**src/rtl/imm_pkg.sv**
```systemverilog
// rtl/imm_pkg.sv - immediate format enum, field positions and decode function
package imm_pkg;

  typedef enum logic [2:0] {
    IMM_I     = 3'd0,
    IMM_S     = 3'd1,
    IMM_B     = 3'd2,
    IMM_U     = 3'd3,
    IMM_J     = 3'd4,
    IMM_SHAMT = 3'd5,
    IMM_ZIMM  = 3'd6,
    IMM_RSVD  = 3'd7
  } imm_src_e;

  // Widest supported immediate; narrower builds keep the low bits.
  localparam int MAX_XLEN = 64;

  // Instruction field positions used by the base-ISA immediate formats.
  localparam int SIGN_BIT   = 31;
  localparam int I_LO       = 20;
  localparam int S_HI_LO    = 25;
  localparam int S_LO_HI    = 11;
  localparam int S_LO_LO    = 7;
  localparam int U_LO       = 12;
  localparam int SHAMT_LO   = 20;
  localparam int SHAMT32_HI = 24;
  localparam int SHAMT64_HI = 25;
  localparam int ZIMM_HI    = 19;
  localparam int ZIMM_LO    = 15;

  typedef struct packed {
    logic                ill;
    logic [MAX_XLEN-1:0] imm;
  } imm_dec_t;

  // Decode to the widest format; callers keep the low xlen bits, which
  // is exactly the sign/zero-extended result for a 32-bit build too.
  function automatic imm_dec_t imm_decode(input logic [31:0] instr,
                                          input imm_src_e    src,
                                          input int          xlen);
    imm_dec_t r;
    r.ill = 1'b0;
    r.imm = '0;
    case (src)
      IMM_I: r.imm = {{52{instr[SIGN_BIT]}}, instr[SIGN_BIT:I_LO]};
      IMM_S: r.imm = {{52{instr[SIGN_BIT]}}, instr[SIGN_BIT:S_HI_LO],
                      instr[S_LO_HI:S_LO_LO]};
      IMM_B: r.imm = {{51{instr[SIGN_BIT]}}, instr[31], instr[7],
                      instr[30:25], instr[11:8], 1'b0};
      IMM_U: r.imm = {{32{instr[SIGN_BIT]}}, instr[SIGN_BIT:U_LO], 12'b0};
      IMM_J: r.imm = {{43{instr[SIGN_BIT]}}, instr[31], instr[19:12],
                      instr[20], instr[30:21], 1'b0};
      IMM_SHAMT: begin
        if (xlen == 64) r.imm = {58'b0, instr[SHAMT64_HI:SHAMT_LO]};
        else            r.imm = {59'b0, instr[SHAMT32_HI:SHAMT_LO]};
      end
      IMM_ZIMM: r.imm = {59'b0, instr[ZIMM_HI:ZIMM_LO]};
      default: begin
        r.imm = '0;
        r.ill = 1'b1;
      end
    endcase
    return r;
  endfunction

endpackage

```
**src/rtl/imm_pipe_slice.sv**
```systemverilog
// rtl/imm_pipe_slice.sv - one valid/ready register slice
module imm_pipe_slice #(
  parameter int W = 33
) (
  input  logic         clk,
  input  logic         reset,
  input  logic         flush,
  input  logic         up_valid,
  output logic         up_ready,
  input  logic [W-1:0] up_data,
  output logic         dn_valid,
  input  logic         dn_ready,
  output logic [W-1:0] dn_data
);

  logic         valid_q;
  logic [W-1:0] data_q;

  // A full slice may reload in the same cycle its entry is taken.
  assign up_ready = !valid_q || dn_ready;
  assign dn_valid = valid_q;
  assign dn_data  = data_q;

  // Load on upstream transfer, empty when taken with nothing arriving.
  always_ff @(posedge clk) begin
    if (reset) begin
      valid_q <= 1'b0;
      data_q  <= '0;
    end else if (flush) begin
      valid_q <= 1'b0;
    end else if (up_valid && up_ready) begin
      valid_q <= 1'b1;
      data_q  <= up_data;
    end else if (dn_ready) begin
      valid_q <= 1'b0;
    end
  end

endmodule

```
**src/rtl/imm_gen_pipe.sv**
```systemverilog
// rtl/imm_gen_pipe.sv - pipelined RV32I immediate generator with handshakes
module imm_gen_pipe
  import imm_pkg::*;
#(
  parameter int XLEN   = 32,
  parameter int STAGES = 1
) (
  input  logic            clk,
  input  logic            reset,
  input  logic            flush,
  input  logic            in_valid,
  output logic            in_ready,
  input  logic [31:0]     in_instr,
  input  imm_src_e        in_imm_src,
  output logic            out_valid,
  input  logic            out_ready,
  output logic [XLEN-1:0] out_imm,
  output logic            out_illegal
);

  imm_dec_t        dec;
  logic [STAGES:0] vld;
  logic [STAGES:0] rdy;
  logic [XLEN:0]   dat [STAGES+1];
  logic            unused_dec;

  assign dec = imm_decode(in_instr, in_imm_src, XLEN);

  // Upper decode bits are only meaningful for a 64-bit build.
  assign unused_dec = ^dec.imm;

  assign vld[0]      = in_valid;
  assign in_ready    = rdy[0];
  assign dat[0]      = {dec.ill, dec.imm[XLEN-1:0]};
  assign rdy[STAGES] = out_ready;
  assign out_valid   = vld[STAGES];
  assign out_illegal = dat[STAGES][XLEN];
  assign out_imm     = dat[STAGES][XLEN-1:0];

  for (genvar g = 0; g < STAGES; g++) begin : g_slice
    imm_pipe_slice #(.W(XLEN + 1)) u_slice (
      .clk      (clk),
      .reset    (reset),
      .flush    (flush),
      .up_valid (vld[g]),
      .up_ready (rdy[g]),
      .up_data  (dat[g]),
      .dn_valid (vld[g+1]),
      .dn_ready (rdy[g+1]),
      .dn_data  (dat[g+1])
    );
  end

  // Legal build configurations.
  a_xlen: assert property (@(posedge clk) (XLEN == 32 || XLEN == 64));
  a_stages: assert property (@(posedge clk) (STAGES >= 1 && STAGES <= 3));

  // A held output must not change until the consumer takes it.
  a_hold: assert property (@(posedge clk)
    $past(out_valid && !out_ready && !flush && !reset) |->
      (out_valid && out_imm == $past(out_imm) && out_illegal == $past(out_illegal)));

endmodule

```
**config.mk**
```make
export PLATFORM = asap7
export DESIGN_NAME = imm_gen_pipe
export DESIGN_NICKNAME = d
export VERILOG_FILES = /design/src/rtl/imm_pkg.sv /design/src/rtl/imm_pipe_slice.sv /design/src/rtl/imm_gen_pipe.sv
export SDC_FILE = /design/constraint.sdc
export NUM_CORES = 1
export LEC_CHECK = 0
export BUFFER_PORTS_ARGS = -buffer_cell BUFx2_ASAP7_75t_R
export CAP_MARGIN = 20
export CORE_MARGIN = 2
export CORE_UTILIZATION = 25
export CORNER = TC
export DETAILED_ROUTE_END_ITERATION = 7
export SYNTH_ARGS = -nofsm -noshare
export SYNTH_HDL_FRONTEND = slang
export SYNTH_SLANG_ARGS = --single-unit
```
**constraint.sdc**
```tcl
# times in ps, capacitances in fF
create_clock -name clk -period 305 [get_ports clk]
set_input_delay 15.25 -clock clk [delete_from_list [all_inputs] [get_ports clk]]
set_output_delay 15.25 -clock clk [all_outputs]
set_load 2 [all_outputs]
```
==> metrics.md, run 1 <==
| Metric | Value |
|---|---|
| Die Height | `14.5 µm` |
| DRT M2 WL | `261 µm` |
| Hold crit path type | `in2reg` |
| Commonest cells in the netlist | `41 x BUFx2, 40 x INVx1, 34 x DFFHQNx1` |
| Hold endpoint | `g_slice[0].u_slice.dn_data[12]$_SDFFE_PP0P_` |
| Routed vias | `2140` |
| Area grow syn2layout | `19.3%` |
| Sw frac | `27.3%` |
| Ys async rst share | `0%` |
| DR WL M3 | `303 µm` |
| Pwr Density | `slightly below 9000 mW/mm²` |
| Initial Util | `25.7%` |
| Final Hold Vio Count | `0` |
| Adder-cell share of the synthesized area | `0%` |
| CTS clock-pin slew for the worst setup and hold paths | `31 ps` |
| Vias in the first global route | `2032` |
| Hold Path Stages | `3` |
| Post-cts sizing count | `0` |
| CP Class | `reg2reg` |
| Worst Skew | `between 3 and 4 ps` |
| Max-slew headroom | `39.3%` |
| Num ports | `75` |
| Simple-gate share of the synthesized area | `around 17%` |
| Total CTS buffers | `5` |
| Final cycle utilization of the critical path | `86.1%` |
| Drt total wl | `700 µm` |
| M4 WL | `69 µm` |
| Cell taking the most area after synthesis | `DFFHQNx1` |
| Unrepaired setup endpoints after global routing | `false` |
| Reg power frac | `between 40% and 50%` |
| Syn nets | `281` |
| Unique cell type count in the Yosys netlist | `24` |
| Post-synthesis compound-gate area fraction | `around a quarter` |
| Synthesized area | `27.5 µm²` |
| CTS tree | `built` |
| Cells after Synth | `241` |
| Iteration-0 DRC count of the detailed router | `40` |
| Residual DRC | `0` |
| CP max FO | `11` |
| CP required | `345 ps` |
| H-tree depth | `2` |
| Cell row count | `38` |
| Pin count of the biggest net entering global routing | `35` |
| R2r endpoint | `g_slice[0].u_slice.dn_data[29]$_SDFFE_PP0P_` |
| Die area | `210 µm²` |
| Max Cap Violations | `0` |
| Global route overflow | `0` |
| Pleak | `0.0289 µW` |
| P_sw | `79.8 µW` |
| CTS Buffer Depth | `2` |
| Clock Sinks | `34` |
| Fin. max-slew vios | `0` |
| Global Route Usage Sum | `3.95%` |
| Most frequent cell after synthesis | `BUFx2` |
| Worst R2R Start | `g_slice[0].u_slice.dn_valid$_SDFFE_PP0P_` |
| Comb pwr share | `22.4%` |
| CP startpoint | `g_slice[0].u_slice.dn_valid$_SDFFE_PP0P_` |
| Critical Path AT | `302 ps` |
| Hold_sp | `in_instr[12]` |
| Sequential fraction of the synthesis area | `a little over a third` |
| I/O Buffers | `67` |
| Outcome | `complete, no violations` |
| Reg-to-reg slack, setup | `between 40 and 50 ps` |
| Avg Cell Area, Syn | `0.114 µm²` |
| Pre-antenna DRT Iters | `4` |
| Peak supply drop | `~1.8 mV` |
| Fmax | `3810 MHz` |
| GPL Wtd Cong | `0.548` |
| Core area | `107 µm²` |
| XOR/XNOR Fraction of Synth Area | `1.17%` |
| Setup Total Neg Slack | `0 ps` |
| Dpl cell area | `31.0 µm²` |
| Top sig layer | `M5` |
| Wire per inst | `slightly below 2 µm` |
| Ranking of synthesized cells by area | `DFFHQNx1 36%, BUFx2 11%, OA211x2 8.9%` |
| Clock Latency Late Sink | `~50 ps` |
| Min cycle time layout | `between 200 and 300 ps` |
| Int Power | `212 µW` |
| Finished Core Util | `~31%` |
| CP Capture Type | `register` |
| Worst R2R Path Depth | `4` |
| First-pass GRT wire length | `between 1 and 1.5 mm` |
| Post-CTS setup buffer count | `0` |
| Worst setup SP type | `register` |
| Final setup viols | `0` |
| Vias/cell | `5.93` |
| Synthesis warning total | `1` |
| Root Buffer | `BUFx2` |
| Clock power frac | `28.6%` |
| Largest family of logic cells by synthesized area | `compound AO/OA/AOI/OAI gates` |
| Synth Register Bits | `34` |
| Ant diodes | `0` |
| Routed Antenna Nets | `0` |
| Die Wd | `about 14 µm` |
| Worst Tran Pin Value | `194 ps` |
| Top FF cell, synth | `DFFHQNx1` |
| Yosys top cell area share | `36.1%` |
| Final HPWL DP | `around 560 µm` |
| Layout cell share with drive strength beyond 1 | `between 50% and 60%` |
| Nets | `324` |
| Finished Cell Area | `32.8 µm²` |
worst max-delay path, stage by stage (launching register included):
cell and delay (ps):
DFFHQNx1 69, NOR2x2 20, OR3x1 54, AOI211x1 62, AO32x1 43
layer usage:
metal | vias up | track usage [%]
M1 | 866 | -
M2 | 1093 | 7.49
M3 | 129 | 7.14
M4 | 52 | 2.33
M5 | 0 | 2.64
M6 | 0 | 0
M7 | - | 0
area by class of cell:
class	instances	area, µm²
Tap cell	76	2.22
Fill cell	552	74.1
Sequential cell	34	9.91
Inverter	42	1.87
Clock buffer	8	0.758
Timing Repair Buffer	83	6.08
Multi-Input combinational cell	118	12.0
logic make-up after synthesis:
kind of cell,count (synthesis)
AND/OR/NAND/NOR,51
flip-flops,34
AO/OA/AOI/OAI,65
buffers and inverters,89
XOR/XNOR,2
worst max path at each step:
stage | endpoint | slack (ps) | depth (start not counted)
after floorplan | g_slice[0].u_slice.dn_data[21]$_SDFFE_PP0P_ | 79 | 6
after global placement | g_slice[0].u_slice.dn_data[25]$_SDFFE_PP0P_ | 43 | 4
after detailed placement | g_slice[0].u_slice.dn_data[21]$_SDFFE_PP0P_ | 43 | 4
after CTS | g_slice[0].u_slice.dn_data[29]$_SDFFE_PP0P_ | 41 | 4
after global routing | g_slice[0].u_slice.dn_data[29]$_SDFFE_PP0P_ | 29 | 4
final | g_slice[0].u_slice.dn_data[29]$_SDFFE_PP0P_ | 42 | 4
through the flow:
| step | setup WS, ps | power (µW) | hold slack (ps) | cells |
|---|---|---|---|---|
| floorplan | 79.1 | 200 | 29.9 | 241 |
| global placement | 42.7 | 212 | 54.1 | 339 |
| detailed placement | 42.6 | 212 | 54.2 | 339 |
| CTS | 41.2 | 294 | 0.964 | 359 |
| global route | 29.2 | 301 | 0.994 | 361 |
| finish | 42.5 | 292 | 5.21 | 361 |
power groups by stage:
| stage | sequential [µW] | clock (µW) | combinational (µW) |
|---|---|---|---|
| 5_1_grt | 143 | 88.6 | 69.3 |
| 3_5_place_dp | 149 | 0 | 62.9 |
| 4_1_cts | 143 | 85.4 | 65.9 |
| 6_report | 143 | 83.7 | 65.4 |
| 3_3_place_gp | 149 | 0 | 62.7 |
| 2_1_floorplan | 149 | 0 | 51.6 |
registers in the layout, indices dropped and copies added (netlist names):
name / flops
g_slice.u_slice.dn_data: 33
g_slice.u_slice.dn_valid: 1
layout by cell type (no fill, tap or decap), drive strengths merged, types with 9 or more instances in the layout:
master	netlist	final
BUF	47	91
INV	42	42
DFFHQN	34	34
OA211	21	21
AND3	16	16
OA21	16	16
AO21	15	15
NAND2	11	11
AO32	11	11
AND2	9	9
repair_timing:
item | 4_1_cts | 5_1_grt
endpoints found under the setup margin | 0 | 0
hold buffers | 12 | 2
hold endpoints to repair | 18 | 1
No activity file was read; power rests on OpenSTA's default activity.
==> run 2: changes to the inputs <==
Settings changed: PLACE_DENSITY set to 0.45.
==> metrics.md, run 2 (same netlist as run 1, synthesis figures left out) <==
| Metric | Value |
|---|---|
| Hold crit path type | `in2reg` |
| Residual DRC | `0` |
| CTS Buffer Depth | `2` |
| Wire per inst | `2.02 µm` |
| Max incr delay on CP | `70 ps` |
| Int Power | `218 µW` |
| CP startpoint | `g_slice[0].u_slice.dn_valid$_SDFFE_PP0P_` |
| H-tree depth | `2` |
| Vias in the first global route | `between 2000 and 2500` |
| Num ports | `75` |
| CP required | `356 ps` |
| CP Capture Type | `register` |
| CTS clock-pin slew for the worst setup and hold paths | `34 ps` |
| Core area | `107 µm²` |
| CP Class | `reg2reg` |
| Commonest non-fill, non-tap cell in the layout | `BUFx2` |
| Worst path bufs/invs | `1` |
| Final Hold Vio Count | `0` |
| I/O Buffers | `67` |
| Worst path slowest cell | `DFFHQNx1` |
| Final HPWL DP | `565 µm` |
| Die area | `~210 µm²` |
| Clock Sinks | `34` |
| Comb pwr share | `22.2%` |
| Final setup viols | `0` |
| Total CTS buffers | `5` |
| Pin count of the biggest net entering global routing | `20` |
| Setup Total Neg Slack | `0 ps` |
| Hold_sp | `in_instr[14]` |
| Worst setup SP type | `register` |
| Routed Antenna Nets | `0` |
| Sw frac | `27.1%` |
| CP Cell Sequence | `NOR2x2 -> OR3x1 -> BUFx3 -> OR4x1 -> OA211x2` |
| Ant diodes | `0` |
| Pre-antenna DRT Iters | `4` |
| Min cycle time layout | `250 ps` |
| Most frequent cells in the layout | `87 x BUFx2, 40 x INVx1, 34 x DFFHQNx1` |
| Peak supply drop | `2.08 mV` |
| Fin. max-slew vios | `0` |
| Cell row count | `38` |
| P_sw | `80.8 µW` |
| Clock Latency Late Sink | `52 ps` |
| First-pass GRT wire length | `1.11 mm` |
| Unrepaired setup endpoints after global routing | `false` |
| Dpl cells | `340` |
| Max FFs per register | `33` |
| Final Non-Filler Cells | `362` |
| Drt total wl | `731 µm` |
| Post-CTS setup buffer count | `0` |
| Fmax | `~4000 MHz` |
| Worst R2R Start | `g_slice[0].u_slice.dn_valid$_SDFFE_PP0P_` |
| Die Wd | `14.5 µm` |
| M4 WL | `50 µm` |
| Die Height | `14.5 µm` |
| CTS tree | `built` |
| Initial Util | `25.7%` |
| Root Buffer | `BUFx2` |
| DRT M2 WL | `300 µm` |
| Final cycle utilization of the critical path | `82.0%` |
| Layout cell share with drive strength beyond 1 | `50.3%` |
| Area grow syn2layout | `20.2%` |
| Clock power frac | `29.9%` |
| Routed vias | `2096` |
| Pleak | `0.0293 µW` |
| Worst Tran Pin Value | `108 ps` |
| Outcome | `complete, no violations` |
| GPL Wtd Cong | `0.515` |
| Worst Skew | `4.54 ps` |
| CP max FO | `17` |
| Critical Path AT | `301 ps` |
| Max Cap Violations | `0` |
| Global Route Usage Sum | `4.20%` |
| Global route overflow | `0` |
| Vias/cell | `5.79` |
| Reg power frac | `47.9%` |
| Iteration-0 DRC count of the detailed router | `51` |
| DR WL M3 | `roughly 310 µm` |
| Nets | `326` |
| Kind of cell adding the most delay to the critical path | `simple AND/OR/NAND/NOR gates` |
| Max-slew headroom | `66.2%` |
| Pwr Density | `9040 mW/mm²` |
-- run 2: cell count changes in the layout (fill, tap and decap cells not counted), sizes merged --
| cell | before | now |
|---|---|---|
| BUF | 91 | 92 |
-- run 2: per-layer routing --
metal / part of all wire [%] / vias up / track usage (%)
M1: - / 869 / -
M2: 41 / 1089 / 9.02
M3: 43 / 95 / 7.32
M4: 6.8 / 43 / 1.89
M5: 9.0 / 0 / 2.56
M6: 0 / 0 / 0
M7: 0 / - / 0
-- run 2: through the flow --
step                cell area [µm²]  total power [µW]  utilization, %  setup slack [ps]  hold slack [ps]
global route                   33.0               310            30.9              47.5            0.901
detailed placement             31.2               213            29.1              57.0             54.5
finish                         33.0               298            30.9              54.8             5.23
global placement               31.2               213            29.1              57.7             54.4
CTS                            32.9               302            30.7              53.6             1.74
floorplan                      27.5               200               -              79.1             29.9
-- run 2: area by class of cell --
type	count	area, µm²
timing repair buffer	85	6.30
clock buffer	7	0.773
sequential	34	9.91
fill	579	73.9
multi-input combinational	118	12.0
inverter	42	1.87
tap	76	2.22
-- run 2: tightest hold or removal path, stage by stage --
cell     delay (ps)
BUFx2            15
OA21x2           15
OA211x2          29
-- run 2: final timing paths --
path                                                 end  slack (ps)  cells past startpoint
min reg2reg  g_slice[0].u_slice.dn_data[30]$_SDFFE_PP0P_          66                      2
min          g_slice[0].u_slice.dn_data[14]$_SDFFE_PP0P_           5                      3
max           g_slice[0].u_slice.dn_data[1]$_SDFFE_PP0P_          55                      5
max reg2reg   g_slice[0].u_slice.dn_data[1]$_SDFFE_PP0P_          55                      5
-- run 2: power groups by stage --
stage               combinational (µW)  clock [µW]  sequential (µW)
floorplan                         51.6           0              149
global placement                  63.9           0              149
detailed placement                64.0           0              149
CTS                               67.1        92.3              143
global route                      70.8        95.6              143
finish                            66.2        89.2              143
-- run 2: repair_timing --
action / CTS / global route
endpoints found under the hold margin: 18 / 2
hold buffers: 13 / 2
resized for setup: 0 / 0
==> run 3: changes to the inputs <==
Settings changed: ABC_AREA set to 1, PLACE_DENSITY 0.45 to 0.46.
Clock period 305 ps to 210 ps, I/O delays scaled along.
==> metrics.md, run 3 <==
| Metric | Value |
|---|---|
| Outcome | `complete, no violations` |
| Yosys top cell area share | `32.0%` |
| Syn nets | `324` |
| First-pass GRT wire length | `1.19 mm` |
| Die Wd | `about 15 µm` |
| P_sw | `141 µW` |
| Cell taking the most area after synthesis | `DFFHQNx1` |
| Hold Path Stages | `5` |
| Max-slew headroom | `roughly two thirds` |
| GPL Wtd Cong | `0.525` |
| Drt total wl | `747 µm` |
| Sw frac | `29.3%` |
| Die area | `between 200 and 250 µm²` |
| Ys async rst share | `0%` |
| CTS clock-pin slew for the worst setup and hold paths | `21 ps` |
| Simple-gate share of the synthesized area | `19.3%` |
| Final Hold Vio Count | `0` |
| Ant diodes | `0` |
| Reg power frac | `between 40% and 50%` |
| CP max FO | `6` |
| Cells after Synth | `284` |
| Synthesis warning total | `1` |
| Fmax | `5030 MHz` |
| Nets | `405` |
| Ranking of synthesized cells by area | `DFFHQNx1 32%, AOI21x1 14%, BUFx2 9.4%` |
| Commonest non-fill, non-tap cell in the layout | `BUFx2` |
| Commonest cells in the netlist | `54 x INVx1, 40 x BUFx2, 37 x AOI21x1` |
| Wire per inst | `1.67 µm` |
| Global Route Usage Sum | `4.06%` |
| Pwr Density | `12100 mW/mm²` |
| Total CTS buffers | `5` |
| Max Cap Violations | `0` |
| Vias in the first global route | `2398` |
| Post-synthesis compound-gate area fraction | `between 20 and 30%` |
| Vias/cell | `between 5 and 6` |
| Hold crit path type | `in2reg` |
| H-tree depth | `2` |
| Final setup viols | `0` |
| Global route overflow | `0` |
| I/O Buffers | `67` |
| Largest family of logic cells by synthesized area | `compound AO/OA/AOI/OAI gates` |
| Unrepaired setup endpoints after global routing | `false` |
| Int Power | `about 340 µW` |
| Top FF cell, synth | `DFFHQNx1` |
| Root Buffer | `BUFx4` |
| Setup Total Neg Slack | `0 ps` |
| Dpl cell area | `35.6 µm²` |
| Num ports | `75` |
| Initial Util | `25.9%` |
| Finished Core Util | `33.2%` |
| CP Capture Type | `register` |
| Pleak | `0.0332 µW` |
| Die Height | `15.1 µm` |
| Cell row count | `40` |
| Area grow syn2layout | `27.9%` |
| Min cycle time layout | `slightly below 200 ps` |
| Synthesized area | `31.0 µm²` |
| Most frequent cells in the layout | `111 x BUFx2, 54 x INVx1, 37 x AOI21x1` |
| Final cycle utilization of the critical path | `a little over nine tenths` |
| Worst Tran Pin Value | `about 110 ps` |
| Avg Cell Area, Syn | `0.109 µm²` |
| Clock power frac | `around 30%` |
| Fin. max-slew vios | `0` |
| Critical Path AT | `between 200 and 250 ps` |
| Worst R2R Path Depth | `6` |
| XOR/XNOR Fraction of Synth Area | `0%` |
| Iteration-0 DRC count of the detailed router | `31` |
| Max FFs per register | `33` |
| Synth Register Bits | `34` |
| Finished Cell Area | `around 40 µm²` |
| Routed vias | `2347` |
| Worst setup SP type | `register` |
| Final HPWL DP | `slightly above 600 µm` |
| Residual DRC | `0` |
| Most frequent cell after synthesis | `INVx1` |
| Adder-cell share of the synthesized area | `0%` |
| CTS tree | `built` |
| Worst Skew | `2.45 ps` |
| Clock Latency Late Sink | `between 50 and 60 ps` |
| Pin count of the biggest net entering global routing | `27` |
| Routed Antenna Nets | `0` |
| Pre-antenna DRT Iters | `2` |
| Layout cell share with drive strength beyond 1 | `38.8%` |
| Unique cell type count in the Yosys netlist | `22` |
| Filler cells | `647` |
| Sequential fraction of the synthesis area | `32.0%` |
| CP Class | `reg2reg` |
| CP required | `253 ps` |
| Core area | `120 µm²` |
| Comb pwr share | `a little over a quarter` |
| CTS Buffer Depth | `2` |
| Clock Sinks | `34` |
| Peak supply drop | `approximately 3.3 mV` |
==> run 3: cells by family (layout without fill, tap and decap cells) <==
family | after synthesis | count (layout)
flops | 34 | 34
simple gates | 65 | 65
buf+inv | 104 | 186
compound gates | 81 | 81
==> run 3: final timing paths <==
path,start,end,slack [ps]
worst max-delay path,g_slice[0].u_slice.dn_valid$_SDFFE_PP0P_,g_slice[0].u_slice.dn_data[3]$_SDFFE_PP0P_,11
worst min-delay path,in_instr[12],g_slice[0].u_slice.dn_data[12]$_SDFFE_PP0P_,3
worst max register to register,g_slice[0].u_slice.dn_valid$_SDFFE_PP0P_,g_slice[0].u_slice.dn_data[3]$_SDFFE_PP0P_,11
worst min register to register,g_slice[0].u_slice.dn_data[32]$_SDFFE_PP0P_,g_slice[0].u_slice.dn_data[32]$_SDFFE_PP0P_,59
==> run 3: metrics by stage <==
| step | worst slack, ps | power (µW) | cells | hold WS, ps |
|---|---|---|---|---|
| 2_1_floorplan | 8.15 | 310 | 284 | 12.9 |
| 4_1_cts | 10.4 | 489 | 446 | 1.39 |
| 3_3_place_gp | 9.78 | 335 | 395 | 37.3 |
| 5_1_grt | 0.701 | 501 | 446 | 1.44 |
| 6_report | 11.2 | 481 | 446 | 3.03 |
| 3_5_place_dp | 7.93 | 335 | 395 | 38.1 |
==> run 3: cell type report <==
type                    count  area, µm²  share of cell area (%)
clock buffers               8      0.904                    2.28
flip-flops and latches     34       9.91                    25.0
repair buffers            122       9.30                    23.5
well taps                  80       2.33                    5.88
inverters                  56       2.49                    6.29
multi-input cells         146       14.7                    37.1
==> run 3: critical path, cell delays in order, from the launching register on <==
cell,delay [ps]
DFFHQNx1,63
NOR2x2,18
BUFx3,21
NOR2x1,18
BUFx3,31
OA21x2,23
AOI21x1,11
==> run 3: timing repair <==
item                      4_1_cts  5_1_grt
hold endpoints to repair       33        0
hold buffers                   43        0
gates resized for setup         0        0
setup buffers                   0        0
==> run 3: layer usage <==
metal | vias up | wire length [µm] | track usage [%]
M7 | - | 0 | 0
M6 | 0 | 0 | 0
M5 | 0 | 48 | 1.88
M4 | 38 | 58 | 1.75
M3 | 105 | 334 | 7.66
M2 | 1189 | 305 | 8.59
M1 | 1015 | - | -
==> run 3: power by group through the flow <==
stage	sequential, µW	clock, µW	combinational, µW
floorplan	218	0	92.3
global placement	219	0	116
detailed placement	219	0	116
CTS	211	148	130
global route	212	153	136
finish	211	142	128
